===== config.mk =====
export PLATFORM = asap7
export DESIGN_NAME = bldc_commutator_dt
export DESIGN_NICKNAME = d
export VERILOG_FILES = /design/src/rtl/bldc_commutator_dt.sv
export SDC_FILE = /design/constraint.sdc
export NUM_CORES = 1
export LEC_CHECK = 0
export ABC_AREA = 1
export BUFFER_PORTS_ARGS = -buffer_cell BUFx2_ASAP7_75t_R
export CORE_AREA = 1 1 9.8 10
export CORNER = TC
export DETAILED_ROUTE_END_ITERATION = 8
export DIE_AREA = 0 0 10.8 11
export PLACE_DENSITY = 0.78
export SYNTH_ARGS = -nofsm -noshare
export SYNTH_HDL_FRONTEND = slang
export SYNTH_SLANG_ARGS = --single-unit

===== constraint.sdc =====
# times in ps, capacitances in fF
create_clock -name clk -period 760 [get_ports clk]
set_input_delay 38 -clock clk [delete_from_list [all_inputs] [get_ports clk]]
set_output_delay 38 -clock clk [all_outputs]
set_load 1 [all_outputs]

===== src/rtl/bldc_commutator_dt.sv =====
// ============================================================================
//  Module      : bldc_commutator_dt
//  Description : Clocked six-step Hall commutator with input synchronisation,
//                debounce, dead-time insertion, direction select, PWM chopping
//                of the high sides, invalid-Hall fault and Hall period / stall
//                measurement.
//  Revision    : 1.0  initial release
// ============================================================================
`default_nettype none

module bldc_commutator_dt #(
   parameter int DEBOUNCE_CYCLES = 4,
   parameter int DEADTIME_CYCLES = 8,
   parameter int PERIOD_W        = 16
) (
   input  logic                clk,
   input  logic                rst,
   input  logic                en,
   input  logic                dir,
   input  logic                pwm_in,
   input  logic                h1,
   input  logic                h2,
   input  logic                h3,
   output logic                a,
   output logic                b,
   output logic                c,
   output logic                aa,
   output logic                bb,
   output logic                cc,
   output logic [2:0]          sector,
   output logic                fault,
   output logic [PERIOD_W-1:0] hall_period,
   output logic                stall
);

   localparam int DB_W = $clog2(DEBOUNCE_CYCLES + 1);
   localparam int DT_W = $clog2(DEADTIME_CYCLES + 1);
   localparam logic [DB_W-1:0]     DB_LAST = DB_W'(DEBOUNCE_CYCLES - 1);
   localparam logic [DT_W-1:0]     DT_LAST = DT_W'(DEADTIME_CYCLES - 1);
   localparam logic [PERIOD_W-1:0] PER_MAX = '1;

   typedef enum logic [1:0] {
      ST_IDLE  = 2'd0,
      ST_DEAD  = 2'd1,
      ST_DRIVE = 2'd2,
      ST_FAULT = 2'd3
   } state_t;

   state_t              state;
   logic [2:0]          sync1;
   logic [2:0]          sync2;
   logic [DB_W-1:0]     db_cnt;
   logic [2:0]          hall_q;
   logic                dir_q;
   logic [DT_W-1:0]     dead_cnt;
   logic [PERIOD_W-1:0] per_cnt;
   logic [5:0]          pattern;   // {A,B,C,AA,BB,CC} before PWM chopping

   logic accept;
   logic invalid;
   logic dir_chg;

   // Gate pattern for a Hall code; reverse swaps the high and low phases.
   function automatic logic [5:0] phase_pattern(input logic [2:0] code, input logic rev);
      logic [5:0] p;
      case (code)
         3'b100:  p = {3'b100, 3'b010};
         3'b110:  p = {3'b100, 3'b001};
         3'b010:  p = {3'b010, 3'b001};
         3'b011:  p = {3'b010, 3'b100};
         3'b001:  p = {3'b001, 3'b100};
         3'b101:  p = {3'b001, 3'b010};
         default: p = 6'b000000;
      endcase
      return rev ? {p[2:0], p[5:3]} : p;
   endfunction

   // A new code is taken once it has been stable long enough and differs from the held one.
   assign accept  = (sync2 != hall_q) && (db_cnt >= DB_LAST);
   assign invalid = (sync2 == 3'b000) || (sync2 == 3'b111);
   assign dir_chg = (dir != dir_q);

   // Two-stage synchroniser, stability counter and accepted Hall code.
   always_ff @(posedge clk) begin
      if (rst) begin
         sync1  <= 3'b000;
         sync2  <= 3'b000;
         db_cnt <= '0;
         hall_q <= 3'b000;
      end else begin
         sync1 <= {h1, h2, h3};
         sync2 <= sync1;
         if (sync1 != sync2)
            db_cnt <= '0;
         else if (db_cnt < DB_LAST)
            db_cnt <= db_cnt + DB_W'(1);
         if (accept)
            hall_q <= sync2;
      end
   end

   // Saturating Hall period counter, captured on every accepted change.
   always_ff @(posedge clk) begin
      if (rst) begin
         per_cnt     <= '0;
         hall_period <= '0;
      end else if (accept) begin
         hall_period <= per_cnt;
         per_cnt     <= PERIOD_W'(1);
      end else if (per_cnt != PER_MAX) begin
         per_cnt <= per_cnt + PERIOD_W'(1);
      end
   end

   assign stall = (per_cnt == PER_MAX);

   // Commutation FSM with registered gate pattern and fault flag.
   always_ff @(posedge clk) begin
      if (rst) begin
         state    <= ST_IDLE;
         dead_cnt <= '0;
         dir_q    <= 1'b0;
         fault    <= 1'b0;
         pattern  <= 6'b000000;
      end else begin
         dir_q   <= dir;
         pattern <= 6'b000000;
         fault   <= 1'b0;
         if (!en) begin
            state <= ST_IDLE;
         end else begin
            case (state)
               ST_IDLE: begin
                  state    <= ST_DEAD;
                  dead_cnt <= '0;
               end
               ST_DEAD: begin
                  if (accept && invalid) begin
                     state <= ST_FAULT;
                     fault <= 1'b1;
                  end else if (accept || dir_chg) begin
                     dead_cnt <= '0;
                  end else if (dead_cnt == DT_LAST) begin
                     state   <= ST_DRIVE;
                     pattern <= phase_pattern(hall_q, dir_q);
                  end else begin
                     dead_cnt <= dead_cnt + DT_W'(1);
                  end
               end
               ST_DRIVE: begin
                  if (accept && invalid) begin
                     state <= ST_FAULT;
                     fault <= 1'b1;
                  end else if (accept || dir_chg) begin
                     state    <= ST_DEAD;
                     dead_cnt <= '0;
                  end else begin
                     pattern <= phase_pattern(hall_q, dir_q);
                  end
               end
               default: begin
                  state <= ST_FAULT;
                  fault <= 1'b1;
               end
            endcase
         end
      end
   end

   // Sector number of the accepted code, 7 for the two impossible codes.
   always_comb begin
      sector = 3'd7;
      case (hall_q)
         3'b100:  sector = 3'd0;
         3'b110:  sector = 3'd1;
         3'b010:  sector = 3'd2;
         3'b011:  sector = 3'd3;
         3'b001:  sector = 3'd4;
         3'b101:  sector = 3'd5;
         default: sector = 3'd7;
      endcase
   end

   assign a  = pattern[5] & pwm_in;
   assign b  = pattern[4] & pwm_in;
   assign c  = pattern[3] & pwm_in;
   assign aa = pattern[2];
   assign bb = pattern[1];
   assign cc = pattern[0];

endmodule

`default_nettype wire


== After elaboration in Yosys (flattened, before gate mapping) ==
Index checks and enable logic that the tools add are counted.

* Add/subtract/negate cells: 3
* Multipliers: 0
* Divide/modulo/power cells: 0
* Magnitude comparators: 2
* Equal/unequal tests: 22
* Shifts and indexed selects: 0
* Mux-type cells: 25
* Bitwise gates (word level): 4
* Reductions and logical operators: 14

{| class="wikitable"
|+ Operators with widths
! kind !! count
|-
| two-way mux 6 bit || 6
|-
| case mux 6 bit (6 select lines) || 1
|-
| two-way mux 4 bit || 5
|-
| case mux 3 bit (6 select lines) || 1
|-
| adder 16 x 1 -> 16 bit (second input constant) || 1
|-
| equality test 16 bit (second input constant) || 1
|-
| inequality test 16 bit (second input constant) || 1
|-
| equality test 3 bit (second input constant) || 4
|-
| inequality test 3 bit (second input constant) || 4
|-
| case mux 4 bit (3 select lines) || 1
|-
| case mux 6 bit (2 select lines) || 1
|-
| two-way mux 2 bit || 5
|-
| OR reduction 2 bit || 4
|-
| equality test 3 x 2 -> 1 bit (second input constant) || 2
|-
| inequality test 2 bit (second input constant) || 3
|-
| inequality test 3 bit || 2
|-
| case mux 2 bit (3 select lines) || 1
|-
| AND reduction 6 bit || 1
|-
| adder 4 x 1 -> 4 bit (second input constant) || 1
|-
| equality test 4 x 3 -> 1 bit (second input constant) || 1
|-
| adder 3 x 1 -> 3 bit (second input constant) || 1
|-
| bitwise AND 1 bit || 3
|-
| equality test 3 x 1 -> 1 bit (second input constant) || 1
|-
| greater-or-equal comparator 3 x 2 -> 1 bit (second input constant) || 1
|-
| 14 further kinds || 18
|}

* Flip-flop bits (word level): 58
* Bits in latches: 0
* Bits in writable memories: 0
* ROM bits: 0
* Input port bits: 8
* Output and inout bits: 27
* Logic and storage cells: 82
* Memories kept: 0

== Logic depth before layout (Yosys ltp) ==
Gate-level depths: netlist (run 1).

* Depth after elaboration: 7
* Depth in mapped cells: 11
* Gate-level depth less buffers: 10

== Worst setup path before layout (run 1) ==
OpenSTA, ideal clock, no wires.

* Kind: register to output
* Start point: register per_cnt[0]
* End point: output stall
* Arrival time: 255.5 ps
* Required time: 722.0 ps
* Slack: 466.5 ps
* Cell stages (with the launch flop): 11
* Path buffers: 1
* Cells stage by stage: DFFHQNx1 -> NOR2x2 -> NAND2x2 -> NOR2x2 -> NAND2x2 -> NOR2x2 -> NAND3x2 -> NOR2x2 -> NAND2x2 -> INVx4 -> BUFx12f

* Word-level cells in the longest chain between the ends: 1

{| class="wikitable"
|+ RTL lines
! item !! line !! source
|-
| start: declaration || 56 || <nowiki>logic [PERIOD_W-1:0] per_cnt;</nowiki>
|-
| start signal: assignment || 111 || <nowiki>per_cnt <= per_cnt + PERIOD_W'(1);</nowiki>
|-
| equality test 16 bit || 115 || <nowiki>assign stall = (per_cnt == PER_MAX);</nowiki>
|-
| end: declaration || 33 || <nowiki>output logic stall</nowiki>
|}

No other way between the ends.

== Worst setup path in the final report (run 1) ==
Ends and elaborated chain as after synthesis.

==> implementation parameters, run 1 <==
Parameter                              Value

Outcome
  Outcome    finished, final reports clean

CTS
  Maximum buffer depth of the clock tree    2
  Htree depth    3
  Clk Tree Root Cell    BUFx2
  Total clock buffers created by CTS    9
  CTS resizes    0
  TritonCTS clock tree    built
  CTS clock-pin slew for the worst setup and hold paths    31 ps
  Clk sink count    58
  Insertion delay to the later sink of the worst-skew pair    62 ps

Finish
  Total Nets Final    368
  Area delta synth->final    13.5%
  Filler cell count    407
  Share of final-layout standard cells stronger than drive strength 1    35.6%
  Total area of multi-input combinational cells    21.9 um2
  Antenna diode count    0
  Area of all sequential standard cells    16.9 um2

Route
  Routed wirelength normalized by instance count    1.42 um
  Antenna Nets Post-Route    0
  Violation count after the first detailed-route iteration    38
  Residual DRC    0
  Iteration count of the initial detailed-routing pass    3
  Vias per Instance    5.98
  Routed wire length    612 um
  DR vias    2577

Die
  Effective utilization at floorplan    54.6%
  Die area    119 um2
  Total I/O pin count    35
  Die span in x    10.8 um
  Die Y    11 um
  Site Rows    33
  Core Area    77.9 um2

Setup path
  Capture instance of the worst register-to-register path    dead_cnt[1]$_SDFFE_PP0P_
  Worst setup path category    reg2out
  CP Data Required Time    722 ps
  Reg2reg setup slack    398 ps
  Element type at the critical path start    flip-flop
  Worst setup path startpoint    per_cnt[0]$_SDFFE_PP0P_
  Worst reg2reg path startpoint    hall_q[1]$_SDFFE_PP0P_
  Setup crit end kind    output pin
  Logic depth of the worst register-to-register path    8
  Arr. time, crit path    351 ps
  Critical path fanouts, max    11

Power and ir drop
  Net switching component of the power    0.0425 mW
  Clk pwr share    44.6%
  Register share of total power    48.5%
  Internal power component    0.149 mW
  Overall power of the completed layout    0.191 mW
  Logic pwr share    6.8%
  Net Sw Frac    22.2%
  Total power per unit cell area    3960 nW/um2
  Worst IR Drop VDD    0.00128 V
  Leak Pwr    44.3 nW

Logic synthesis
  Post-synthesis instance area    42.6 um2
  Leading cell types by total area after synthesis    DFFHQNx1, NOR2x1, OA21x2, AOI21x1, XOR2x2
  Yosys warning total    1
  Library cell with the largest summed area after synthesis    DFFHQNx1
  Top cells by instance count after synthesis    DFFHQNx1, INVx1, NOR2x1, OA21x2, AOI21x1
  Net Count, Synth    331
  Post-synthesis sequential area ratio    39.7%
  Gate count after technology mapping    323
  #FFs+latches synth    58
  Most common cell in the netlist    DFFHQNx1
  Synth unique cells    30
  Top_reg_cell synth    DFFHQNx1
  Proportion of register bits with asynchronous set or reset after synthesis    0%
  Mean instance size in the synthesized netlist    0.132 um2
  Area share of the largest cell type after synthesis    39.7%

STA
  Final setup violating endpoints    0
  Max-Slew Margin vs Limit    45.7%
  Fmax    2.57 GHz
  Count of pins over their slew limit    0
  Fin. Hold Viols    0
  Worst path setup slack after routing    371 ps
  Min Clock Period, post-route    389 ps
  Post-route clock skew    5.80 ps
  Post-route setup TNS    0 ps
  Share of the cycle needed by the critical path after routing    51.2%
  Worst Tran Pin Value    174 ps
  Setup repair after global routing missed its margin    false

Placement
  Post-DP HPWL    476 um
  GP Congestion    0.533
  DP Worst Slack    405 ps
  Number of port buffers    34

Global routing
  Aggregate global routing overflow    0
  Total routing resource utilization after global routing    6.93%
  Vias in the first global route    2505
  Wire length of the first global-routing pass    1060 um
  Maximum number of pins on one net before global-route repair    25

Worst hold path
  Hold Path Stages    3
  Worst min-delay path category    in2reg
  Destination of the worst hold path    sync1[2]$_SDFF_PP0_
  Startpoint of the most critical hold path    h1

Run
  Max-Cap Viols    0
-- how the worst max path moves through the flow --
| stage | end | cells past startpoint | slack (ps) |
|---|---|---|---|
| finish | stall | 10 | 371 |
| detailed placement | dead_cnt[1]$_SDFFE_PP0P_ | 8 | 405 |
| global route | stall | 10 | 348 |
| CTS | stall | 10 | 365 |
| floorplan | stall | 10 | 466 |
| global placement | per_cnt[10]$_SDFFE_PP0P_ | 7 | 410 |
-- area by class of cell --
| type | instances | share of cell area (%) |
|---|---|---|
| clock buffer | 15 | 4.32 |
| clock inverter | 1 | 0.151 |
| inverter | 57 | 5.40 |
| multi-input combinational | 196 | 45.4 |
| sequential | 58 | 35.0 |
| tap | 66 | 3.98 |
| timing repair buffer | 38 | 5.73 |
-- metal layers --
layer / track usage [%] / vias to the layer above / wire length (um)
M1: - / 1097 / -
M2: 15.2 / 1366 / 252
M3: 13.2 / 86 / 296
M4: 2.94 / 28 / 44
M5: 2.66 / 0 / 19
M6: 0 / 0 / 0
M7: 0 / - / 0
-- cells by family (layout without fill, tap and decap cells) --
family / after synthesis / in the layout / synth area share, %
xor gates and xnor gates: 22 / 22 / 8.29
DFF: 58 / 58 / 39.7
and+or+nand+nor: 88 / 88 / 21.1
buffers and inverters: 69 / 111 / 8.77
AOI/OAI and AO/OA: 85 / 85 / 21.8
adders and majority gates: 1 / 1 / 0.308
-- metrics by stage --
stage | cells | hold slack, ps | util (%) | area [um2]
floorplan | 323 | 45.0 | - | 42.6
global placement | 411 | 54.1 | 58.8 | 45.9
finish | 431 | 11.0 | 62.0 | 48.3
CTS | 431 | 8.43 | 62.0 | 48.3
detailed placement | 411 | 53.8 | 58.8 | 45.9
global route | 431 | 4.84 | 62.0 | 48.3
-- what timing repair did --
item,CTS,global route
setup buffers,0,0
hold endpoints to repair,4,0
hold buffers,4,0
-- critical path, cell delays in order, from the launching register on --
cell	delay, ps
DFFHQNx1	80
NOR2x2	24
NAND2x2	19
NOR2x2	18
NAND2x2	20
NOR2x2	19
NAND3x2	21
NOR2x2	25
NAND2x2	22
INVx4	15
BUFx2	23
-- layout by cell type, fill, tap and decap left out, types with 2 or more instances in the layout --
master,Yosys,layout
NOR2x2,5,5
OA21x2,30,30
OAI21x1,11,11
OR3x1,6,6
NAND2x1,6,6
AO21x1,13,13
XOR2x2,16,16
NAND3x1,4,4
BUFx24,0,2
INVx1,54,54
AOI211x1,3,3
XNOR2x2,6,6
BUFx10,0,2
NAND2x2,3,3
AND2x2,9,9
BUFx2,7,49
NOR3x1,4,4
DFFHQNx1,58,58
AND3x1,13,13
NOR2x1,35,35
AOI21x1,26,26
-- sequential cells by signal (all words and copies together) (netlist names), 2 cells and up --
register,cells
sync2,3
sync1,3
pattern,6
db_cnt,3
dead_cnt,4
per_cnt,16
state,2
hall_period,16
hall_q,3
-- power by group through the flow --
stage                     Sequential (mW)  Combinational [mW]  Clock (mW)
after global routing               0.0930              0.0138      0.0892
after CTS                          0.0929              0.0132      0.0864
after floorplan                    0.0965              0.0117           0
final                              0.0929              0.0131      0.0855
after global placement             0.0969              0.0127           0
after detailed placement           0.0969              0.0128           0
Power figures use the tool's default switching activity.
==> inputs of run 2 (changes only) <==
--- a/config.mk
+++ b/config.mk
@@ -7,11 +7,11 @@
 export LEC_CHECK = 0
 export ABC_AREA = 1
 export BUFFER_PORTS_ARGS = -buffer_cell BUFx2_ASAP7_75t_R
-export CORE_AREA = 1 1 9.8 10
+export CORE_AREA = 1 1 10.1 10.3
 export CORNER = TC
 export DETAILED_ROUTE_END_ITERATION = 8
-export DIE_AREA = 0 0 10.8 11
-export PLACE_DENSITY = 0.78
+export DIE_AREA = 0 0 11.1 11.3
+export PLACE_DENSITY = 0.76
 export SYNTH_ARGS = -nofsm -noshare
 export SYNTH_HDL_FRONTEND = slang
 export SYNTH_SLANG_ARGS = --single-unit
==> constraint.sdc (replaced) <==
# times in ps, capacitances in fF
create_clock -name clk -period 340 [get_ports clk]
set_input_delay 17 -clock clk [delete_from_list [all_inputs] [get_ports clk]]
set_output_delay 17 -clock clk [all_outputs]
set_load 1 [all_outputs]
==> run 2 against run 1 <==
  * Register-to-register slack lost 360 ps
  * Combinational power rose to 2.6 times the previous value
  * Sequential power up 120%
  * Total power grew 110%
  * Flip-flop and latch count unchanged
  * Utilization decreased by 1.9 points
  * Critical path depth is the same
  * Global-route usage barely moved
  * Sequential share of layout area is 1.2 points lower
  * Cell area up 3.6%
  * Via count is 4.4% higher
  * Critical endpoint unchanged
  * Largest cell class unchanged
  * Largest power group unchanged
==> implementation parameters, run 2 (synthesized netlist as in run 1, its figures left out) <==
Parameter                              Value

STA
  Count of pins over their slew limit    0 (unchanged)
  Min Clock Period, post-route    324 ps
  Worst Tran Pin Value    98.7 ps (-75.2 ps)
  Max-Slew Margin vs Limit    69.2% (+23 points)
  Setup repair after global routing missed its margin    false
  Fin. Hold Viols    0 (unchanged)
  Fmax    3.08 GHz
  Share of the cycle needed by the critical path after routing    95.4%
  Post-route clock skew    6.05 ps (+0.250 ps)
  Final setup violating endpoints    0 (unchanged)
  Post-route setup TNS    0 ps (unchanged)

Finish
  Commonest non-fill, non-tap cell in the layout    DFFHQNx1
  Total Nets Final    392 (+6.5%)
  Share of the core filled with cells    60.1% (-1.9 points)
  Design area    50.0 um2 (+3.6%)
  Antenna diode count    0 (unchanged)
  Share of final-layout standard cells stronger than drive strength 1    39.8% (+4.2 points)
  Area delta synth->final    17.5%
  Top library cells by usage in the layout, fill and taps aside    DFFHQNx1, BUFx2, INVx1
  Registers with the highest flip-flop counts    hall_period (16), per_cnt (16), pattern (6)

Route
  Vias per Instance    5.89 (-1.6%)
  Routed wirelength normalized by instance count    1.43 um (+0.78%)
  Violation count after the first detailed-route iteration    27 (-29%)
  M3 layer wire length in the routed design    337 um (+14%)
  DR vias    2690 (+4.4%)
  Iteration count of the initial detailed-routing pass    3 (unchanged)
  Antenna Nets Post-Route    0 (unchanged)
  Detailed-routing wirelength on M2    251 um (-0.40%)
  Residual DRC    0 (unchanged)
  M4 wire length    39 um (-11%)
  Routed wire length    654 um (+6.9%)

CTS
  Clk sink count    58 (unchanged)
  Maximum buffer depth of the clock tree    2 (unchanged)
  Total clock buffers created by CTS    9 (unchanged)
  TritonCTS clock tree    built
  Clk Tree Root Cell    BUFx2
  CTS clock-pin slew for the worst setup and hold paths    33 ps (+2 ps)
  Htree depth    3 (unchanged)
  Insertion delay to the later sink of the worst-skew pair    63 ps (about the same)

Setup path
  Arr. time, crit path    307 ps (-44 ps)
  Capture instance of the worst register-to-register path    hall_period[4]$_SDFFE_PP0P_
  Element type at the critical path start    flip-flop
  Worst reg2reg path startpoint    hall_q[1]$_SDFFE_PP0P_
  Reg2reg setup slack    33 ps (-365 ps)
  Setup crit end kind    output pin
  CP Data Required Time    323 ps (-399 ps)
  Worst setup path category    reg2out
  Logic depth of the worst register-to-register path    7 (-1)
  Critical path fanouts, max    3 (-8)

Placement
  GP Congestion    0.504 (-5.3%)
  Number of port buffers    34 (unchanged)
  Cell area after placement    46.3 um2 (+0.89%)
  Post-DP HPWL    492 um (+3.2%)

Power and ir drop
  Overall power of the completed layout    0.407 mW (+110%)
  Leak Pwr    47.2 nW (+6.7%)
  Worst IR Drop VDD    0.00261 V (+100%)
  Total power per unit cell area    8140 nW/um2 (+110%)

Global routing
  Total routing resource utilization after global routing    6.97% (+0.046 points)
  Maximum number of pins on one net before global-route repair    21 (-16%)
  Vias in the first global route    2699 (+7.7%)
  Aggregate global routing overflow    0 (unchanged)
  Wire length of the first global-routing pass    1130 um (+6.6%)

Worst hold path
  Hold Path Stages    4 (+1)
  Destination of the worst hold path    sync1[2]$_SDFF_PP0_
  Worst min-delay path category    in2reg
  Startpoint of the most critical hold path    h1

Die
  Die area    125 um2 (+5.6%)
  Total I/O pin count    35 (unchanged)
  Core Area    83.3 um2 (+6.8%)
  Site Rows    34 (+3.0%)
  Die Y    11.3 um (+2.7%)
  Effective utilization at floorplan    51.1% (-3.5 points)
  Die span in x    11.1 um (+2.8%)

Run
  Max-Cap Viols    0 (unchanged)

Outcome
  Outcome    finished, final reports clean
==> run 2: changes by cell type in the layout (fill, tap and decap cells not counted) <==
| cell | before | now |
|---|---|---|
| BUFx24 | 2 | 1 |
| DFFHQNx2 | 0 | 1 |
| BUFx4f | 0 | 1 |
| INVx3 | 1 | 2 |
| DFFHQNx1 | 58 | 57 |
| BUFx2 | 49 | 56 |
| BUFx3 | 0 | 16 |
==> run 2: critical path, stage by stage, from the launching register on <==
cell	delay, ps
DFFHQNx1	68
NOR2x2	21
NAND2x2	19
NOR2x2	15
NAND2x2	18
NOR2x2	18
NAND3x2	23
NOR2x2	18
NAND2x2	17
INVx4	9
BUFx2	19
==> run 2: final cells by class <==
cell class,instances,area [um2]
inverters,57,2.61
flip-flops and latches,58,16.9
well taps,68,1.98
clock buffers,14,1.69
multi-input cells,196,21.9
clock inverters,2,0.146
fillers,420,33.2
repair buffers,62,4.75
==> run 2: what timing repair did <==
action	in CTS	in global routing
hold buffers	10	2
setup endpoints to repair	1	1
endpoints found under the hold margin	13	2
setup buffers	8	4
resized for setup	1	0
pin swaps	6	3
==> run 2: per-layer routing <==
layer  part of all wire, %  track usage, %  vias up
M1                       -               -     1145
M2                      38            14.2     1426
M5                     3.7            2.42        0
M7                       0               0        -
M4                     6.0            2.84       27
M3                      52            14.5       92
M6                       0               0        0
==> run 2: worst max-delay path by stage <==
stage | from | end | slack (ps) | cells after the start
after floorplan | per_cnt[0]$_SDFFE_PP0P_ | per_cnt[11]$_SDFFE_PP0P_ | 56 | 11
after global placement | hall_q[1]$_SDFFE_PP0P_ | hall_period[8]$_SDFFE_PP0P_ | 40 | 7
after detailed placement | hall_q[0]$_SDFFE_PP0P_ | hall_period[4]$_SDFFE_PP0P_ | 35 | 6
after CTS | per_cnt[1]$_SDFFE_PP0P_ | stall | 10 | 10
after global routing | per_cnt[1]$_SDFFE_PP0P_ | stall | 0.6 | 10
final | per_cnt[1]$_SDFFE_PP0P_ | stall | 16 | 10
==> run 2: where the power goes <==
part / total [mW] / switching, mW / internal, mW
Clock: 0.166 / 0.0758 / 0.0904
Combinational: 0.0337 / 0.0174 / 0.0163
Sequential: 0.207 / 0.00346 / 0.204
==> run 2: through the flow <==
step / instances / hold slack [ps] / setup slack [ps]
3_3_place_gp: 417 / 40.9 / 39.8
2_1_floorplan: 323 / 24.0 / 56.1
6_report: 457 / 5.05 / 15.7
4_1_cts: 451 / 3.34 / 9.72
5_1_grt: 457 / 1.28 / 0.581
3_5_place_dp: 417 / 41.1 / 35.5
==> inputs of run 3 (changes only) <==
--- a/config.mk
+++ b/config.mk
@@ -11,6 +11,7 @@
 export CORNER = TC
 export DETAILED_ROUTE_END_ITERATION = 8
 export DIE_AREA = 0 0 11.1 11.3
+export MAX_ROUTING_LAYER = M5
 export PLACE_DENSITY = 0.76
 export SYNTH_ARGS = -nofsm -noshare
 export SYNTH_HDL_FRONTEND = slang
==> run 3 against run 2 <==
  * Non-clock buffer count is 5 higher
  * Sequential power hardly changed
  * Flip-flop and latch count stayed put
  * Critical endpoint unchanged
  * Largest power group unchanged
==> implementation parameters, run 3 (synthesized netlist as in run 1, its figures left out) <==
Parameter                              Value

Power and ir drop
  Leak Pwr    47.3 nW (+0.19%)
  Worst IR Drop VDD    0.00219 V (-16%)
  Internal power component    0.274 mW (-12%)
  Register share of total power    56.5% (+5.6 points)
  Net Sw Frac    25.3% (+1.6 points)
  Clk pwr share    34.4% (-6.4 points)
  Total power per unit cell area    7350 nW/um2 (-9.7%)
  Logic pwr share    9.2% (+0.9 points)
  Net switching component of the power    0.0928 mW (-3.9%)

STA
  Count of pins over their slew limit    0 (unchanged)
  Worst path setup slack after routing    15.2 ps (-0.446 ps)
  Fmax    3.08 GHz (-0.14%)
  Share of the cycle needed by the critical path after routing    95.5% (+0.13 points)
  Worst Tran Pin Value    98.2 ps (-0.452 ps)
  Min Clock Period, post-route    325 ps (+0.446 ps)
  Fin. Hold Viols    0 (unchanged)
  Post-route clock skew    6.00 ps (-0.0469 ps)
  Max-Slew Margin vs Limit    69.3% (+0.14 points)
  Final setup violating endpoints    0 (unchanged)
  Post-route setup TNS    0 ps (unchanged)
  Setup repair after global routing missed its margin    false

Setup path
  Crit path max-delay cell type    DFFHQNx1
  CP Data Required Time    323 ps (about the same)
  Element type at the critical path start    flip-flop
  Number of buffer and inverter instances along the worst setup path    2 (unchanged)
  Most frequent cell on the critical path    NOR2x2
  Setup crit end kind    output pin
  CP delay by family, top    simple AND/OR/NAND/NOR gates
  Worst setup path category    reg2out
  Arr. time, crit path    308 ps (about the same)
  Largest stage delay, worst path    67 ps (about the same)
  Critical path fanouts, max    6 (+3)
  Cells along the critical path    NOR2x2 > NAND2x2 > NOR2x2 > NAND2x2 > NOR2x2 > NAND3x2 > NOR2x2 > NAND2x2 > INVx4 > BUFx2

CTS
  TritonCTS clock tree    built
  Total clock buffers created by CTS    9 (unchanged)
  Maximum buffer depth of the clock tree    2 (unchanged)
  Clk Tree Root Cell    BUFx2
  CTS clock-pin slew for the worst setup and hold paths    30 ps (-3 ps)
  Insertion delay to the later sink of the worst-skew pair    61 ps (about the same)
  Clk sink count    58 (unchanged)
  Htree depth    3 (unchanged)

Finish
  Share of final-layout standard cells stronger than drive strength 1    40.5% (+0.61 points)
  Top library cells by usage in the layout, fill and taps aside    DFFHQNx1, BUFx2, INVx1
  Non-Filler Instances    461 (+0.88%)
  Antenna diode count    0 (unchanged)
  Area delta synth->final    17.3%
  Total Nets Final    397 (+1.3%)
  Design area    50.0 um2 (-0.17%)
  Registers with the highest flip-flop counts    hall_period (16), per_cnt (16), pattern (6)
  Commonest non-fill, non-tap cell in the layout    DFFHQNx1

Placement
  Placed cell count    417 (unchanged)
  DP Worst Slack    36.3 ps (+0.796 ps)
  Cell area after placement    46.3 um2 (unchanged)
  GP Congestion    0.553 (+9.7%)
  Post-DP HPWL    487 um (-0.87%)
  Number of port buffers    34 (unchanged)

Global routing
  Vias in the first global route    2549 (-5.6%)
  Aggregate global routing overflow    0 (unchanged)
  Total routing resource utilization after global routing    8.88% (+1.9 points)
  Maximum number of pins on one net before global-route repair    21 (unchanged)
  Wire length of the first global-routing pass    1080 um (-3.6%)

Route
  Antenna Nets Post-Route    0 (unchanged)
  Iteration count of the initial detailed-routing pass    2 (-1)
  Residual DRC    0 (unchanged)
  Violation count after the first detailed-route iteration    96 (+260%)
  Vias per Instance    5.79 (-1.7%)
  DR vias    2667 (-0.86%)
  Routed wirelength normalized by instance count    1.41 um (-1.2%)
  Routed wire length    652 um (-0.31%)

Die
  Die span in x    11.1 um (unchanged)
  Total I/O pin count    35 (unchanged)
  Die area    125 um2 (unchanged)
  Site Rows    34 (unchanged)
  Effective utilization at floorplan    51.1% (unchanged)
  Die Y    11.3 um (unchanged)
  Core Area    83.3 um2 (unchanged)

Run
  Max-Cap Viols    0 (unchanged)

Outcome
  Outcome    finished, final reports clean

Worst hold path
  Worst min-delay path category    in2reg
[run 3: changes by cell type in the layout (fill, tap and decap cells not counted)]
cell / change
BUFx3: +5
BUFx24: -1
BUFx4f: +4
BUFx2: -1
BUFx10: -2
INVx3: -1
[run 3: path summary, 6_finish.rpt]
path | from | end | slack (ps) | cells after the start
worst min-delay path | h3 | sync1[0]$_SDFF_PP0_ | 7 | 4
worst max-delay path | per_cnt[1]$_SDFFE_PP0P_ | stall | 15 | 10
worst max register to register | hall_q[0]$_SDFFE_PP0P_ | hall_period[13]$_SDFFE_PP0P_ | 33 | 6
worst min register to register | per_cnt[14]$_SDFFE_PP0P_ | hall_period[14]$_SDFFE_PP0P_ | 53 | 1
[run 3: layout make-up]
cell class / instances / area [um2]
Clock buffer: 14 / 1.24
Fill cell: 434 / 33.3
Timing Repair Buffer: 67 / 5.19
Multi-Input combinational cell: 196 / 21.9
Tap cell: 68 / 1.98
Sequential cell: 58 / 16.9
Inverter: 57 / 2.61
Clock inverter: 1 / 0.0729
[run 3: through the flow]
step	power [mW]	utilization (%)	hold slack [ps]
3_3_place_gp	0.245	55.5	40.9
3_5_place_dp	0.246	55.5	40.9
4_1_cts	0.367	58.8	3.79
2_1_floorplan	0.242	-	24.0
5_1_grt	0.377	60.0	0.632
6_report	0.367	60.0	6.74
[run 3: power by group through the flow]
stage / clock [mW] / sequential, mW / combinational (mW)
after floorplan: 0 / 0.216 / 0.0261
after global placement: 0 / 0.217 / 0.0288
after detailed placement: 0 / 0.217 / 0.0290
after CTS: 0.127 / 0.207 / 0.0327
after global routing: 0.135 / 0.207 / 0.0352
final: 0.126 / 0.207 / 0.0336
[run 3: worst min-delay path: stages]
cell and delay (ps):
BUFx2 15, BUFx2 17, BUFx2 17, AND2x2 19
[run 3: repair_timing]
item,CTS,global route
endpoints found under the setup margin,1,1
hold buffers,10,2
resized for setup,1,0
hold endpoints to repair,12,2
setup buffers,7,10
pin swaps,5,6
[run 3: metal layers]
layer | routed length, um | track usage [%]
M2 | 257 | 14.0
M3 | 324 | 13.6
M4 | 43 | 2.52
M5 | 26 | 3.21
M6 | 0 | -
M7 | 0 | -
